$ cat config.mk
export PLATFORM = asap7
export DESIGN_NAME = pixel_copy_engine
export DESIGN_NICKNAME = d
export VERILOG_FILES = /design/src/rtl/pixel_copy_pkg.sv /design/src/rtl/pixel_copy_delay.sv /design/src/rtl/pixel_copy_engine.sv
export SDC_FILE = /design/constraint.sdc
export NUM_CORES = 1
export LEC_CHECK = 0
export BUFFER_PORTS_ARGS = -buffer_cell BUFx2_ASAP7_75t_R
export CAP_MARGIN = 20
export CORE_ASPECT_RATIO = 1.5
export CORE_UTILIZATION = 45
export CORNER = BC
export DETAILED_ROUTE_END_ITERATION = 16
export PLACE_DENSITY = 0.65
export SLEW_MARGIN = 20
export SYNTH_ARGS = -nofsm -noshare
export SYNTH_HDL_FRONTEND = slang
export SYNTH_SLANG_ARGS = --single-unit
export TNS_END_PERCENT = 20
$ cat constraint.sdc
# times in ps, capacitances in fF
create_clock -name clk -period 430 [get_ports clk]
set_input_delay 107.5 -clock clk [delete_from_list [all_inputs] [get_ports clk]]
set_output_delay 107.5 -clock clk [all_outputs]
set_load 3 [all_outputs]
$ cat src/rtl/pixel_copy_pkg.sv
// pixel_copy_pkg: shared state encoding, mode encoding and counter width for the pixel copy engine.
// Latency: n/a (declarations only).
// Backpressure: n/a.
package pixel_copy_pkg;

    typedef enum logic [1:0] {
        ST_IDLE  = 2'd0,
        ST_RUN   = 2'd1,
        ST_DRAIN = 2'd2,
        ST_DONE  = 2'd3
    } state_t;

    localparam logic [1:0] MODE_COPY  = 2'b00;
    localparam logic [1:0] MODE_INV   = 2'b01;
    localparam logic [1:0] MODE_FILL  = 2'b10;
    localparam logic [1:0] MODE_COPY2 = 2'b11;

    // Row/column counters and destination coordinates (10-bit offset plus source extent).
    localparam int XY_W = 16;

endpackage

$ cat src/rtl/pixel_copy_delay.sv
// pixel_copy_delay: DEPTH-stage delay line for the per-pixel valid bit, destination address and clip flag.
// Latency: exactly DEPTH cycles from i_* to o_*.
// Backpressure: none; i_flush empties every stage on the next edge.
module pixel_copy_delay #(
    parameter int ADDR_W = 19,
    parameter int DEPTH  = 1
) (
    input  logic              clk,
    input  logic              reset,
    input  logic              i_flush,
    input  logic              i_vld,
    input  logic [ADDR_W-1:0] i_addr,
    input  logic              i_clip,
    output logic              o_vld,
    output logic [ADDR_W-1:0] o_addr,
    output logic              o_clip
);

    logic [DEPTH-1:0]  r_vld;
    logic [DEPTH-1:0]  r_clip;
    logic [ADDR_W-1:0] r_addr [DEPTH];

    // Shift the issued pixel tag one stage per cycle; flush or reset empties the line.
    always_ff @(posedge clk or negedge reset) begin
        if (!reset) begin
            r_vld  <= '0;
            r_clip <= '0;
            for (int i = 0; i < DEPTH; i++) r_addr[i] <= '0;
        end else if (i_flush) begin
            r_vld  <= '0;
            r_clip <= '0;
            for (int i = 0; i < DEPTH; i++) r_addr[i] <= '0;
        end else begin
            r_vld[0]  <= i_vld;
            r_clip[0] <= i_clip;
            r_addr[0] <= i_addr;
            for (int i = 1; i < DEPTH; i++) begin
                r_vld[i]  <= r_vld[i-1];
                r_clip[i] <= r_clip[i-1];
                r_addr[i] <= r_addr[i-1];
            end
        end
    end

    assign o_vld  = r_vld[DEPTH-1];
    assign o_clip = r_clip[DEPTH-1];
    assign o_addr = r_addr[DEPTH-1];

endmodule

$ cat src/rtl/pixel_copy_engine.sv
// pixel_copy_engine: blits a SRC_W x SRC_H image into a DST_W x DST_H frame at (dst_x,dst_y); copy/invert/fill with clipping. Fill needs PIXEL_COPY_FILL_EN.
// Latency: one pixel per cycle; start -> done is SRC_W*SRC_H + RD_LAT + 1 cycles; writes trail reads by RD_LAT.
// Backpressure: none; source answers in fixed RD_LAT cycles, destination takes every write; abort flushes immediately.
module pixel_copy_engine #(
    parameter int DATA_W = 8,
    parameter int ADDR_W = 19,
    parameter int SRC_W  = 160,
    parameter int SRC_H  = 120,
    parameter int DST_W  = 640,
    parameter int DST_H  = 480,
    parameter int RD_LAT = 1
) (
    input  logic              clk,
    input  logic              reset,
    input  logic              start,
    input  logic              abort,
    input  logic [1:0]        mode,
    input  logic [9:0]        dst_x,
    input  logic [9:0]        dst_y,
    input  logic [DATA_W-1:0] fill_value,
    output logic [ADDR_W-1:0] src_addr,
    input  logic [DATA_W-1:0] src_data,
    output logic [ADDR_W-1:0] dst_addr,
    output logic [DATA_W-1:0] dst_data,
    output logic              dst_wren,
    output logic              busy,
    output logic              done
);
    import pixel_copy_pkg::*;

    localparam logic [XY_W-1:0] COL_LAST = XY_W'(SRC_W - 1);
    localparam logic [XY_W-1:0] ROW_LAST = XY_W'(SRC_H - 1);

    state_t            r_state, w_next;
    logic              w_start, w_issue, w_flush, w_last, w_clip, w_busy, w_done;
    logic [ADDR_W-1:0] r_src_addr, r_row_base, w_issue_addr;
    logic [XY_W-1:0]   r_row, r_col, r_dcol, r_drow, r_dst_x;
    logic [1:0]        r_mode;
    logic [2:0]        r_drain;
    logic              w_dly_vld, w_dly_clip;
    logic [ADDR_W-1:0] w_dly_addr;
    logic [DATA_W-1:0] w_pix;

    assign w_start      = (r_state == ST_IDLE) && start && !abort;
    assign w_last       = (r_row == ROW_LAST) && (r_col == COL_LAST);
    assign w_issue_addr = r_row_base + ADDR_W'(r_dcol);
    assign w_clip       = (r_dcol >= XY_W'(DST_W)) || (r_drow >= XY_W'(DST_H));

    // State register.
    always_ff @(posedge clk or negedge reset) begin
        if (!reset) r_state <= ST_IDLE;
        else        r_state <= w_next;
    end

    // Next-state, issue/flush strobes and status outputs.
    always_comb begin
        w_next  = r_state;
        w_issue = 1'b0;
        w_flush = 1'b0;
        w_busy  = (r_state != ST_IDLE);
        w_done  = (r_state == ST_DONE);
        case (r_state)
            ST_IDLE: if (w_start) w_next = ST_RUN;
            ST_RUN: begin
                if (abort) begin
                    w_flush = 1'b1;
                    w_next  = ST_IDLE;
                end else begin
                    w_issue = 1'b1;
                    if (w_last) w_next = ST_DRAIN;
                end
            end
            ST_DRAIN: begin
                if (abort) begin
                    w_flush = 1'b1;
                    w_next  = ST_IDLE;
                end else if (r_drain == 3'(RD_LAT - 1)) begin
                    w_next = ST_DONE;
                end
            end
            ST_DONE: w_next = ST_IDLE;
            default: w_next = ST_IDLE;
        endcase
    end

    // Raster counters: source address, row-base accumulator and destination coordinates advance per issued pixel.
    always_ff @(posedge clk or negedge reset) begin
        if (!reset) begin
            r_mode     <= MODE_COPY;
            r_dst_x    <= '0;
            r_row      <= '0;
            r_col      <= '0;
            r_dcol     <= '0;
            r_drow     <= '0;
            r_row_base <= '0;
            r_src_addr <= '0;
            r_drain    <= '0;
        end else if (w_start) begin
            r_mode     <= mode;
            r_dst_x    <= XY_W'(dst_x);
            r_row      <= '0;
            r_col      <= '0;
            r_dcol     <= XY_W'(dst_x);
            r_drow     <= XY_W'(dst_y);
            r_row_base <= ADDR_W'(dst_y) * ADDR_W'(DST_W);
            r_src_addr <= '0;
            r_drain    <= '0;
        end else if (w_issue) begin
            if (!w_last) r_src_addr <= r_src_addr + ADDR_W'(1);
            if (r_col == COL_LAST) begin
                r_col      <= '0;
                r_row      <= r_row + XY_W'(1);
                r_dcol     <= r_dst_x;
                r_drow     <= r_drow + XY_W'(1);
                r_row_base <= r_row_base + ADDR_W'(DST_W);
            end else begin
                r_col  <= r_col + XY_W'(1);
                r_dcol <= r_dcol + XY_W'(1);
            end
        end else if (r_state == ST_DRAIN) begin
            r_drain <= r_drain + 3'd1;
        end
    end

`ifdef PIXEL_COPY_FILL_EN
    logic [DATA_W-1:0] r_fill;

    // Fill pixel is captured with the rest of the job parameters.
    always_ff @(posedge clk or negedge reset) begin
        if (!reset)       r_fill <= '0;
        else if (w_start) r_fill <= fill_value;
    end
`else
    logic w_unused_fill;
    assign w_unused_fill = ^fill_value;
`endif

    // Pixel transform applied to the returning source word.
    always_comb begin
        w_pix = src_data;
        case (r_mode)
            MODE_INV:  w_pix = ~src_data;
`ifdef PIXEL_COPY_FILL_EN
            MODE_FILL: w_pix = r_fill;
`endif
            default:   w_pix = src_data;
        endcase
    end

    pixel_copy_delay #(
        .ADDR_W (ADDR_W),
        .DEPTH  (RD_LAT)
    ) u_delay (
        .clk     (clk),
        .reset   (reset),
        .i_flush (w_flush),
        .i_vld   (w_issue),
        .i_addr  (w_issue_addr),
        .i_clip  (w_clip),
        .o_vld   (w_dly_vld),
        .o_addr  (w_dly_addr),
        .o_clip  (w_dly_clip)
    );

    assign src_addr = r_src_addr;
    assign dst_addr = w_dly_addr;
    assign dst_wren = w_dly_vld & ~w_dly_clip;
    assign dst_data = w_dly_vld ? w_pix : '0;
    assign busy     = w_busy;
    assign done     = w_done;

endmodule

# Word level (Yosys, flattened, before mapping)
# Cells that the tools add are included.
# word_totals
output_inout_bits	49
input_bits	42
word_cells	90
reg_bits	140
# op_classes
n_mux	36
eq_ne	11
add_sub_neg	8
n_mul	1
n_reduce_logical	16
n_lt_le_gt_ge	2
n_bitwise	3
# ops
op	n
16-bit two-way mux	12
19-bit two-way mux	7
16-bit by 1-bit adder with 16-bit output, second input constant	4
19-bit by 1-bit adder with 19-bit output, second input constant	1
19-bit by 10-bit adder with 19-bit output, second input constant	1
19-bit by 16-bit adder with 19-bit output	1
16-bit by 7-bit equality test with 1-bit output, second input constant	1
16-bit by 8-bit equality test with 1-bit output, second input constant	1
16-bit by 10-bit >= comparator with 1-bit output, second input constant	1
16-bit by 9-bit >= comparator with 1-bit output, second input constant	1
8-bit two-way mux	2
10-bit by 3-bit multiplier with 12-bit output, second input constant	1
2-bit two-way mux	5
3-bit two-way mux	3
8-bit inverter	1
2-bit case mux with 4 select lines	1
2-bit nonzero test	4
1-bit two-way mux	6
2-bit != test, second input constant	3
3-bit != test, second input constant	2
2-bit AND reduction	3
2-bit by 1-bit equality test with 1-bit output, second input constant	2
2-bit equality test, second input constant	2
3-bit by 1-bit adder with 3-bit output, second input constant	1
9 further kinds	11

# Longest topological paths before layout
# Gate-level depths: netlist (run 1).
# logic_depth
ltp_word	5
ltp_mapped	12
mapped_depth_nobuf	11

# Hierarchy
# A second synthesis (run 1) with hierarchy kept.
# hier_totals
cells_unflattened	851
hier_area_um2	120.650
# modules_own_cells
mod	cells_each	area_per_inst_um2	instances	seq_area_each_um2
pixel_copy_engine	784	108.359	1	42.457
pixel_copy_delay	67	12.291	1	7.961

# Worst setup path before layout (run 1)
# OpenSTA, ideal clock, no wires.
# synth_path
kind	input -> register
start	in dst_y[1]
end	reg r_row_base[17]
path_buffers	1
t_arrival_ps	331.0
cell_stages	12
slack_ps	84.2
required_ps	415.3
setup_time_ps	14.7
cell_sequence	BUFx2 MAJx2 AND3x1 OR2x2 FAx1 INVx1 AO32x1 AO22x1 AO32x1 AO21x1 XNOR2x2 AO21x1
# synth_via
elab_chain_len	2
# synth_lines
item	line	source
start, declared	pixel_copy_engine.sv:19	input logic [9:0] dst_y,
10-bit by 3-bit multiplier with 12-bit output	pixel_copy_engine.sv:105	r_row_base <= ADDR_W'(dst_y) * ADDR_W'(DST_W);
19-bit two-way mux	pixel_copy_engine.sv:98	end else if (w_start) begin
end signal, assigned	pixel_copy_engine.sv:105	
end signal, assigned	pixel_copy_engine.sv:115	r_row_base <= r_row_base + ADDR_W'(DST_W);
end, declared	pixel_copy_engine.sv:36	logic [ADDR_W-1:0] r_src_addr, r_row_base, w_issue_addr;
# No other way between the ends.
# A chain may end at the register's enable or synchronous reset.

# Worst setup path in the final report (run 1)
# layout_path
start	reg r_mode[0]
end	out dst_data[2]
# layout_via
elab_chain_len	3
# layout_lines
item	line	source
start, declared	pixel_copy_engine.sv:38	logic [1:0] r_mode;
start signal, assigned	pixel_copy_engine.sv:99	r_mode <= mode;
2-bit by 1-bit equality test with 1-bit output	pixel_copy_engine.sv:141	case (r_mode)
8-bit two-way mux	pixel_copy_engine.sv:141	
8-bit two-way mux	pixel_copy_engine.sv:168	assign dst_data = w_dly_vld ? w_pix : '0;
end, declared	pixel_copy_engine.sv:24	output logic [DATA_W-1:0] dst_data,
# No other way between the ends.

==> summary.md, run 1 <==
| Metric | Value |
|---|---|
| Seq/Total Area, Yosys | 0.428 |
| Layout cell share with drive strength beyond 1 | 0.339 |
| Measured slew at the worst slew-check pin | 121 ps |
| M3 WL post-DR | 1190 microns |
| Final total power | 2100 uW |
| Setup TNS | 0 ps |
| Area of the core | 260 sq um |
| CP Class | reg2out |
| DR pass1 iterations | 3 |
| # hold bufs at CTS | 0 |
| P_int | 1370 uW |
| Post-route cell area | 137 sq um |
| Commonest non-fill, non-tap cells in the layout | DFFASRHQNx1, TIEHIx1, BUFx2 |
| CTS Buffer Depth | 2 |
| Leak Pwr | 0.0713 uW |
| Initial core utilization | 0.453 |
| GRT overflow | 0 |
| Via density | 6.77 |
| Unrepaired setup endpoints after global routing | false |
| Max IR drop VDD | 3690 uV |
| Worst Path Required | 323 ps |
| CTS tree | done |
| Num rows | 73 |
| Die X | 15.2 microns |
| Setup bufs post-CTS | 0 |
| H-tree levels | 4 |
| Top post-synthesis cells by area | DFFASRHQNx1, AND2x2, XNOR2x2 |
| Placed cells | 1146 |
| Filler-free cell count of the finished design | 1179 |
| Sw Pwr | 731 uW |
| Unique masters post-synth | 41 |
| Detailed Route Iter0 Violations | 173 |
| Nature of the critical path startpoint | register |
| Fmax achieved | 3240 MHz |
| Post-synth top area share | 0.428 |
| Clock Latency Late Sink | 62 ps |
| Area leader, netlist | DFFASRHQNx1 |
| CTS Buf Count | 17 |
| R2r endpoint | src_addr[14]$_DFFE_PN0P_ |
| Routed WL | 2130 microns |
| R2R Setup Slk | 136 ps |
| Critical path fanouts, max | 8 |
| IO Count | 91 |
| Max_cap viols | 0 |
| Combinational cell fraction of total power | 0.407 |
| First-pass GRT wire length | 3500 microns |
| Clk_skew | 3.88 ps |
| M2 Wirelength | 755 microns |
| Cell Area, Synth | 118 sq um |
| Crit path capture | dst_data[2] |
| Sw frac | 0.348 |
| Yosys warns | 1 |
| # nets final | 1063 |
| Vias in the first global route | 7673 |
| HPWL Detailed | 1540 microns |
| GRT Resource Usage Total | 0.0798 |
| Clock transition at path regs | 13 ps |
| R2R depth | 7 |
| CTS Sinks | 133 |
| Register bit total from synthesis | 133 |
| # diodes | 0 |
| Worst Hold Class | reg2reg |
| Final Slew Violations | 0 |
| Post-Syn Area per Cell | 0.142 sq um |
| M4 WL post-DR | 111 microns |
| Status | complete, no violations |
| Post-route clock period utilization | 0.717 |
| Clock network power share | 0.243 |
| Power per cell area | 15400 mW/mm^2 |
| Tmin final | 308 ps |
| DRC violations left | 0 |
| Critical path arrival | 201 ps |
| R2r startpoint | r_col[5]$_DFFE_PN0P_ |
| Routed vias | 7978 |
| DP Area | 131 sq um |
| DRT antenna net count | 0 |
| Largest net degree at the start of global routing | 70 |
| Root Driver | BUFx4 |
| CP max stage cell | DFFASRHQNx1 |
| Rel. slew slack | 0.621 |
| Final setup violation count | 0 |
| Critical Path Start | r_mode[0]$_DFFE_PN0P_ |
| Cells after Synth | 827 |
| Die area | 332 sq um |
| Area delta synth->final | 16.0% |
| CTS resizes | 0 |
| Cell mode on critical path | AND2x2 |
| Placer Congestion | 0.538 |
| Critical-path cell list | INVx1 > AND2x2 > XOR2x2 > AND2x2 > BUFx2 |
| # port buffers | 82 |
| Wire length per cell | 1.80 microns |
| CP Capture Type | primary output |
| Die H | 21.8 microns |
| Slowest stage delay, CP | 39 ps |
| Hold Violations, Final | 0 |
| Sequential fraction of design power | 0.351 |
-- cell usage after synthesis (all sizes together) --
master	n
DFFASRHQN	133
INV	80
AND2	73
AND3	58
OR3	56
AO21	52
BUF	48
OAI21	45
NAND2	38
XNOR2	38
XOR2	33
OA21	25
OR4	25
OR2	24
NOR2	16
AND4	15
OA211	14
OR5	12
AOI21	8
AO221	6
AO32	5
MAJ	4
AO22	3
OA22	3
OA31	3
AOI211	2
AND5	1
AO222	1
AOI221	1
FA	1
NAND3	1
NOR3	1
OAI22	1
TIEHI	1
-- layer usage --
| layer | vias to the layer above | part of all wire | track usage |
|---|---|---|---|
| M1 | 3075 | - | - |
| M2 | 4567 | 0.36 | 0.159 |
| M3 | 274 | 0.56 | 0.181 |
| M4 | 62 | 0.052 | 0.0202 |
| M5 | 0 | 0.032 | 0.0253 |
| M6 | 0 | 0 | 0 |
| M7 | - | 0 | 0 |
-- per-stage QoR --
stage / setup slack (ps) / utilization / hold WS [ps]
after floorplan: 84.2 / - / 36.3
after global placement: 70.0 / 0.504 / 37.3
after detailed placement: 70.0 / 0.504 / 37.7
after CTS: 120 / 0.525 / 38.0
after global routing: 113 / 0.526 / 39.2
final: 122 / 0.526 / 38.2
-- power groups by stage --
stage | Clock (uW) | Combinational [uW] | Sequential [uW]
finish | 509 | 854 | 736
global route | 530 | 894 | 749
CTS | 515 | 857 | 738
detailed placement | 0 | 856 | 746
global placement | 0 | 849 | 744
floorplan | 0 | 811 | 675
-- logic make-up after synthesis --
group	Yosys count	share of synthesized area
AND/OR/NAND/NOR	320	0.250
XOR/XNOR	71	0.0967
AO/OA/AOI/OAI	169	0.159
buffers and inverters	128	0.0599
other	1	0.000371
adder cells (fa/ha/maj)	5	0.00619
flip-flops	133	0.428
-- layout make-up --
type	instances	area, sq um
fillers	1452	123
well taps	146	4.26
multi-input cells	565	60.3
inverters	80	3.51
clock inverters	5	0.408
clock buffers	27	4.94
flip-flops and latches	133	50.4
tie cells	133	5.82
repair buffers	90	6.98
-- worst max-delay path, delay by kind of cell, from the launching register on --
kind	cells	cell delay, ps
DFF	1	39
xor gates and xnor gates	1	30
buffers and inverters	2	26
and+or+nand+nor	2	42
-- worst min path at each step --
stage	slack (ps)	to	start	cells after the start
2_1_floorplan	36	r_dst_x[3]$_DFFE_PN0P_	r_dst_x[3]$_DFFE_PN0P_	1
3_3_place_gp	37	r_dst_x[3]$_DFFE_PN0P_	r_dst_x[3]$_DFFE_PN0P_	1
3_5_place_dp	38	r_dst_x[3]$_DFFE_PN0P_	r_dst_x[3]$_DFFE_PN0P_	1
4_1_cts	38	r_dst_x[3]$_DFFE_PN0P_	r_dst_x[3]$_DFFE_PN0P_	1
5_1_grt	39	r_dst_x[3]$_DFFE_PN0P_	r_dst_x[3]$_DFFE_PN0P_	1
6_report	38	r_dst_x[3]$_DFFE_PN0P_	r_dst_x[3]$_DFFE_PN0P_	1
-- sequential cells by signal, indices dropped and copies added, names as in the netlist --
name and cells:
u_delay.o_vld 1, u_delay.o_clip 1, r_row_base 12, r_dcol 16
src_addr 19, u_delay.o_addr 19, r_mode 2, r_dst_x 10
r_state 2, r_drow 16, r_col 16, r_drain 3
r_row 16
No activity file was read; power rests on OpenSTA's default activity.
==> run 2, diff against run 1 <==
--- a/config.mk
+++ b/config.mk
@@ -5,13 +5,14 @@
 export SDC_FILE = /design/constraint.sdc
 export NUM_CORES = 1
 export LEC_CHECK = 0
+export ABC_AREA = 1
 export BUFFER_PORTS_ARGS = -buffer_cell BUFx2_ASAP7_75t_R
 export CAP_MARGIN = 20
 export CORE_ASPECT_RATIO = 1.5
 export CORE_UTILIZATION = 45
 export CORNER = BC
 export DETAILED_ROUTE_END_ITERATION = 16
-export PLACE_DENSITY = 0.65
+export PLACE_DENSITY = 0.67
 export SLEW_MARGIN = 20
 export SYNTH_ARGS = -nofsm -noshare
 export SYNTH_HDL_FRONTEND = slang
==> constraint.sdc (replaced) <==
# times in ps, capacitances in fF
create_clock -name clk -period 270 [get_ports clk]
set_input_delay 67.5 -clock clk [delete_from_list [all_inputs] [get_ports clk]]
set_output_delay 67.5 -clock clk [all_outputs]
set_load 3 [all_outputs]
==> summary.md, run 2 <==
| Metric | Value |
|---|---|
| Via density | 6.33 (-6.5%) |
| CTS Sinks | 133 (unchanged) |
| DR pass1 iterations | 6 (+3) |
| Commonest cells in the netlist | INVx1, DFFASRHQNx1, NAND2x1 |
| Clock transition at path regs | 11 ps (about the same) |
| Largest net degree at the start of global routing | 37 (-47%) |
| GRT overflow | 0 (unchanged) |
| Vias in the first global route | 8798 (+15%) |
| Compound-gate portion of the synthesized area | 0.184 (+0.0245) |
| Power per cell area | 24100 mW/mm^2 (+57%) |
| Hold Violations, Final | 0 (unchanged) |
| DRC violations left | 0 (unchanged) |
| Critical path arrival | 193 ps (-8 ps) |
| Largest family of logic cells by synthesized area | simple AND/OR/NAND/NOR gates |
| Critical-path cell list | INVx2 > AND2x4 > NAND2x1 > AND3x1 > BUFx2 |
| Rel. slew slack | 0.679 (+0.0581) |
| Async SR Flop Fraction | 1.00 (unchanged) |
| R2r startpoint | r_dcol[1]$_DFFE_PN0P_ |
| Simple-gate share of the synthesized area | 0.298 (+0.0487) |
| Placer Congestion | 0.578 (+7.4%) |
| Clk_skew | 3.99 ps (+0.115 ps) |
| Yosys warns | 1 (unchanged) |
| Wire length per cell | 1.73 microns (-4.1%) |
| Top post-synthesis cells by area | DFFASRHQNx1, NAND2x1, NOR2x1 |
| Die X | 16.0 microns (+4.9%) |
| Seq/Total Area, Yosys | 0.383 (-0.0448) |
| R2R depth | 10 (+3) |
| Cells after Synth | 1013 (+22%) |
| Post-route clock period utilization | 0.964 |
| Final setup violation count | 0 (unchanged) |
| Commonest non-fill, non-tap cell in the layout | INVx1 |
| Cell Area, Synth | 132 sq um (+12%) |
| Post-synth top flop | DFFASRHQNx1 |
| Post-synth top area share | 0.383 (-0.0448) |
| Setup TNS | 0 ps (unchanged) |
| Final setup slack of the worst path | 9.82 ps (-112 ps) |
| Measured slew at the worst slew-check pin | 103 ps (-18.6 ps) |
| GRT Resource Usage Total | 0.0848 (+0.00500) |
| Pre-CTS setup slack | 2.40 ps (-67.6 ps) |
| Fmax achieved | 3840 MHz |
| Nature of the critical path startpoint | register |
| Max_cap viols | 0 (unchanged) |
| XOR/XNOR Fraction of Synth Area | 0.0512 (-0.0455) |
| # diodes | 0 (unchanged) |
| Num rows | 77 (+5.5%) |
| Critical Path Start | r_mode[0]$_DFFE_PN0P_ |
| Area of the core | 290 sq um (+12%) |
| Critical path fanouts, max | 10 (+2) |
| DRT antenna net count | 0 (unchanged) |
| Tmin final | 260 ps |
| R2R Setup Slk | 25 ps (-111 ps) |
| CTS Buf Count | 17 (unchanged) |
| # port buffers | 82 (unchanged) |
| Worst Hold Class | in2async |
| Max IR drop VDD | 6430 uV (+74%) |
| Die H | 22.9 microns (+5.2%) |
| # hold bufs at CTS | 0 (unchanged) |
| CTS Buffer Depth | 2 (unchanged) |
| HPWL Detailed | 1920 microns (+25%) |
| Clock Latency Late Sink | 63 ps (about the same) |
| Register bit total from synthesis | 133 (unchanged) |
| First-pass GRT wire length | 4010 microns (+14%) |
| Final Slew Violations | 0 (unchanged) |
| IO Count | 91 (unchanged) |
| Slowest stage delay, CP | 42 ps (+3 ps) |
| CTS tree | done |
| Die area | 366 sq um (+10%) |
| Leak Pwr | 0.0814 uW (+14%) |
| Post-Syn Area per Cell | 0.130 sq um (-8.8%) |
| Adder-cell share of the synthesized area | 0.00754 (+0.00135) |
| CP Capture Type | primary output |
| CP max stage cell | DFFASRHQNx1 |
| Unique masters post-synth | 38 (-7.3%) |
| Commonest non-fill, non-tap cells in the layout | INVx1, DFFASRHQNx1, TIEHIx1 |
| Unrepaired setup endpoints after global routing | false |
| Worst Path Required | 203 ps (-120 ps) |
| CP Class | reg2out |
| Layout cell share with drive strength beyond 1 | 0.246 (-0.0924) |
| Count leader, synth | INVx1 |
| Area leader, netlist | DFFASRHQNx1 |
| Routed WL | 2440 microns (+15%) |
| Initial core utilization | 0.454 (+0.000684) |
| Area delta synth->final | 17.1% |
| Routed vias | 8931 (+12%) |
| Detailed Route Iter0 Violations | 191 (+10%) |
| Status | complete, no violations |
| H-tree levels | 4 (unchanged) |
| Root Driver | BUFx4 |
| # nets final | 1289 (+21%) |
-- run 2: cell types whose count changed after synthesis, sizes merged, moves of 15 or more --
cell / previous run / this run
AND2: 73 / 45
AO21: 52 / 89
AOI21: 8 / 31
INV: 80 / 149
NAND2: 38 / 129
NOR2: 16 / 122
NOR3: 1 / 18
OR2: 24 / 9
OR3: 56 / 1
OR4: 25 / 6
XNOR2: 38 / 9
-- run 2: final cells by class --
class	instances	area [sq um]
fill	1608	136
multi-input combinational	688	71.2
sequential	133	50.4
timing repair buffer	124	10.3
inverter	149	6.62
tie	133	5.82
clock buffer	25	4.68
tap	154	4.49
clock inverter	6	0.481
-- run 2: final timing paths --
| path | endpoint |
|---|---|
| setup / recovery | dst_data[5] |
| hold / removal | u_delay.o_addr[17]$_DFF_PN0_ |
| setup reg to reg | r_dcol[10]$_DFFE_PN0P_ |
| hold reg to reg | u_delay.o_addr[5]$_DFF_PN0_ |
| max in group asynchronous | src_addr[18]$_DFFE_PN0P_ |
| min in group clk | r_mode[1]$_DFFE_PN0P_ |
-- run 2: power breakdown --
group / leakage [uW] / total, uW / switching (uW) / internal [uW]
sequential: 0.0145 / 1140 / 215 / 929
combinational: 0.0622 / 1770 / 935 / 839
clock: 0.00470 / 790 / 303 / 487
-- run 2: metal layers --
layer / track usage / routed length, microns / up-vias
M1: - / - / 3587
M2: 0.161 / 815 / 4937
M3: 0.197 / 1400 / 333
M4: 0.0219 / 144 / 74
M5: 0.0275 / 81 / 0
M6: 0 / 0 / 0
M7: 0 / 0 / -
-- run 2: metrics by stage --
step / power [uW] / util / cell area [sq um] / instances / hold WS (ps)
6_report: 3710 / 0.532 / 154 / 1412 / 8.81
5_1_grt: 3840 / 0.532 / 154 / 1412 / 7.05
4_1_cts: 3720 / 0.531 / 154 / 1409 / 9.93
3_5_place_dp: 2910 / 0.512 / 148 / 1376 / 39.7
3_3_place_gp: 2890 / 0.512 / 148 / 1376 / 39.1
2_1_floorplan: 2650 / - / 137 / 1145 / 38.0
-- run 2: worst max-delay path, delay by kind of cell, from the launching register on --
kind                   cells  cell delay [ps]
AND/OR/NAND/NOR            3               52
flip-flops                 1               42
buffers and inverters      2               32
-- run 2: timing repair --
| action | CTS | global route |
|---|---|---|
| setup buffers | 2 | 3 |
| gates resized for setup | 8 | 2 |
| endpoints found under the hold margin | 0 | 0 |
| setup endpoints to repair | 9 | 9 |
-- run 2: kinds of logic (layout without fill, tap and decap cells) --
logic type | count (synthesis) | count (layout)
and+or+nand+nor | 414 | 414
other | 1 | 133
xor gates and xnor gates | 42 | 42
DFF | 133 | 133
buffers and inverters | 191 | 304
adders and majority gates | 7 | 7
AOI/OAI and AO/OA | 225 | 225
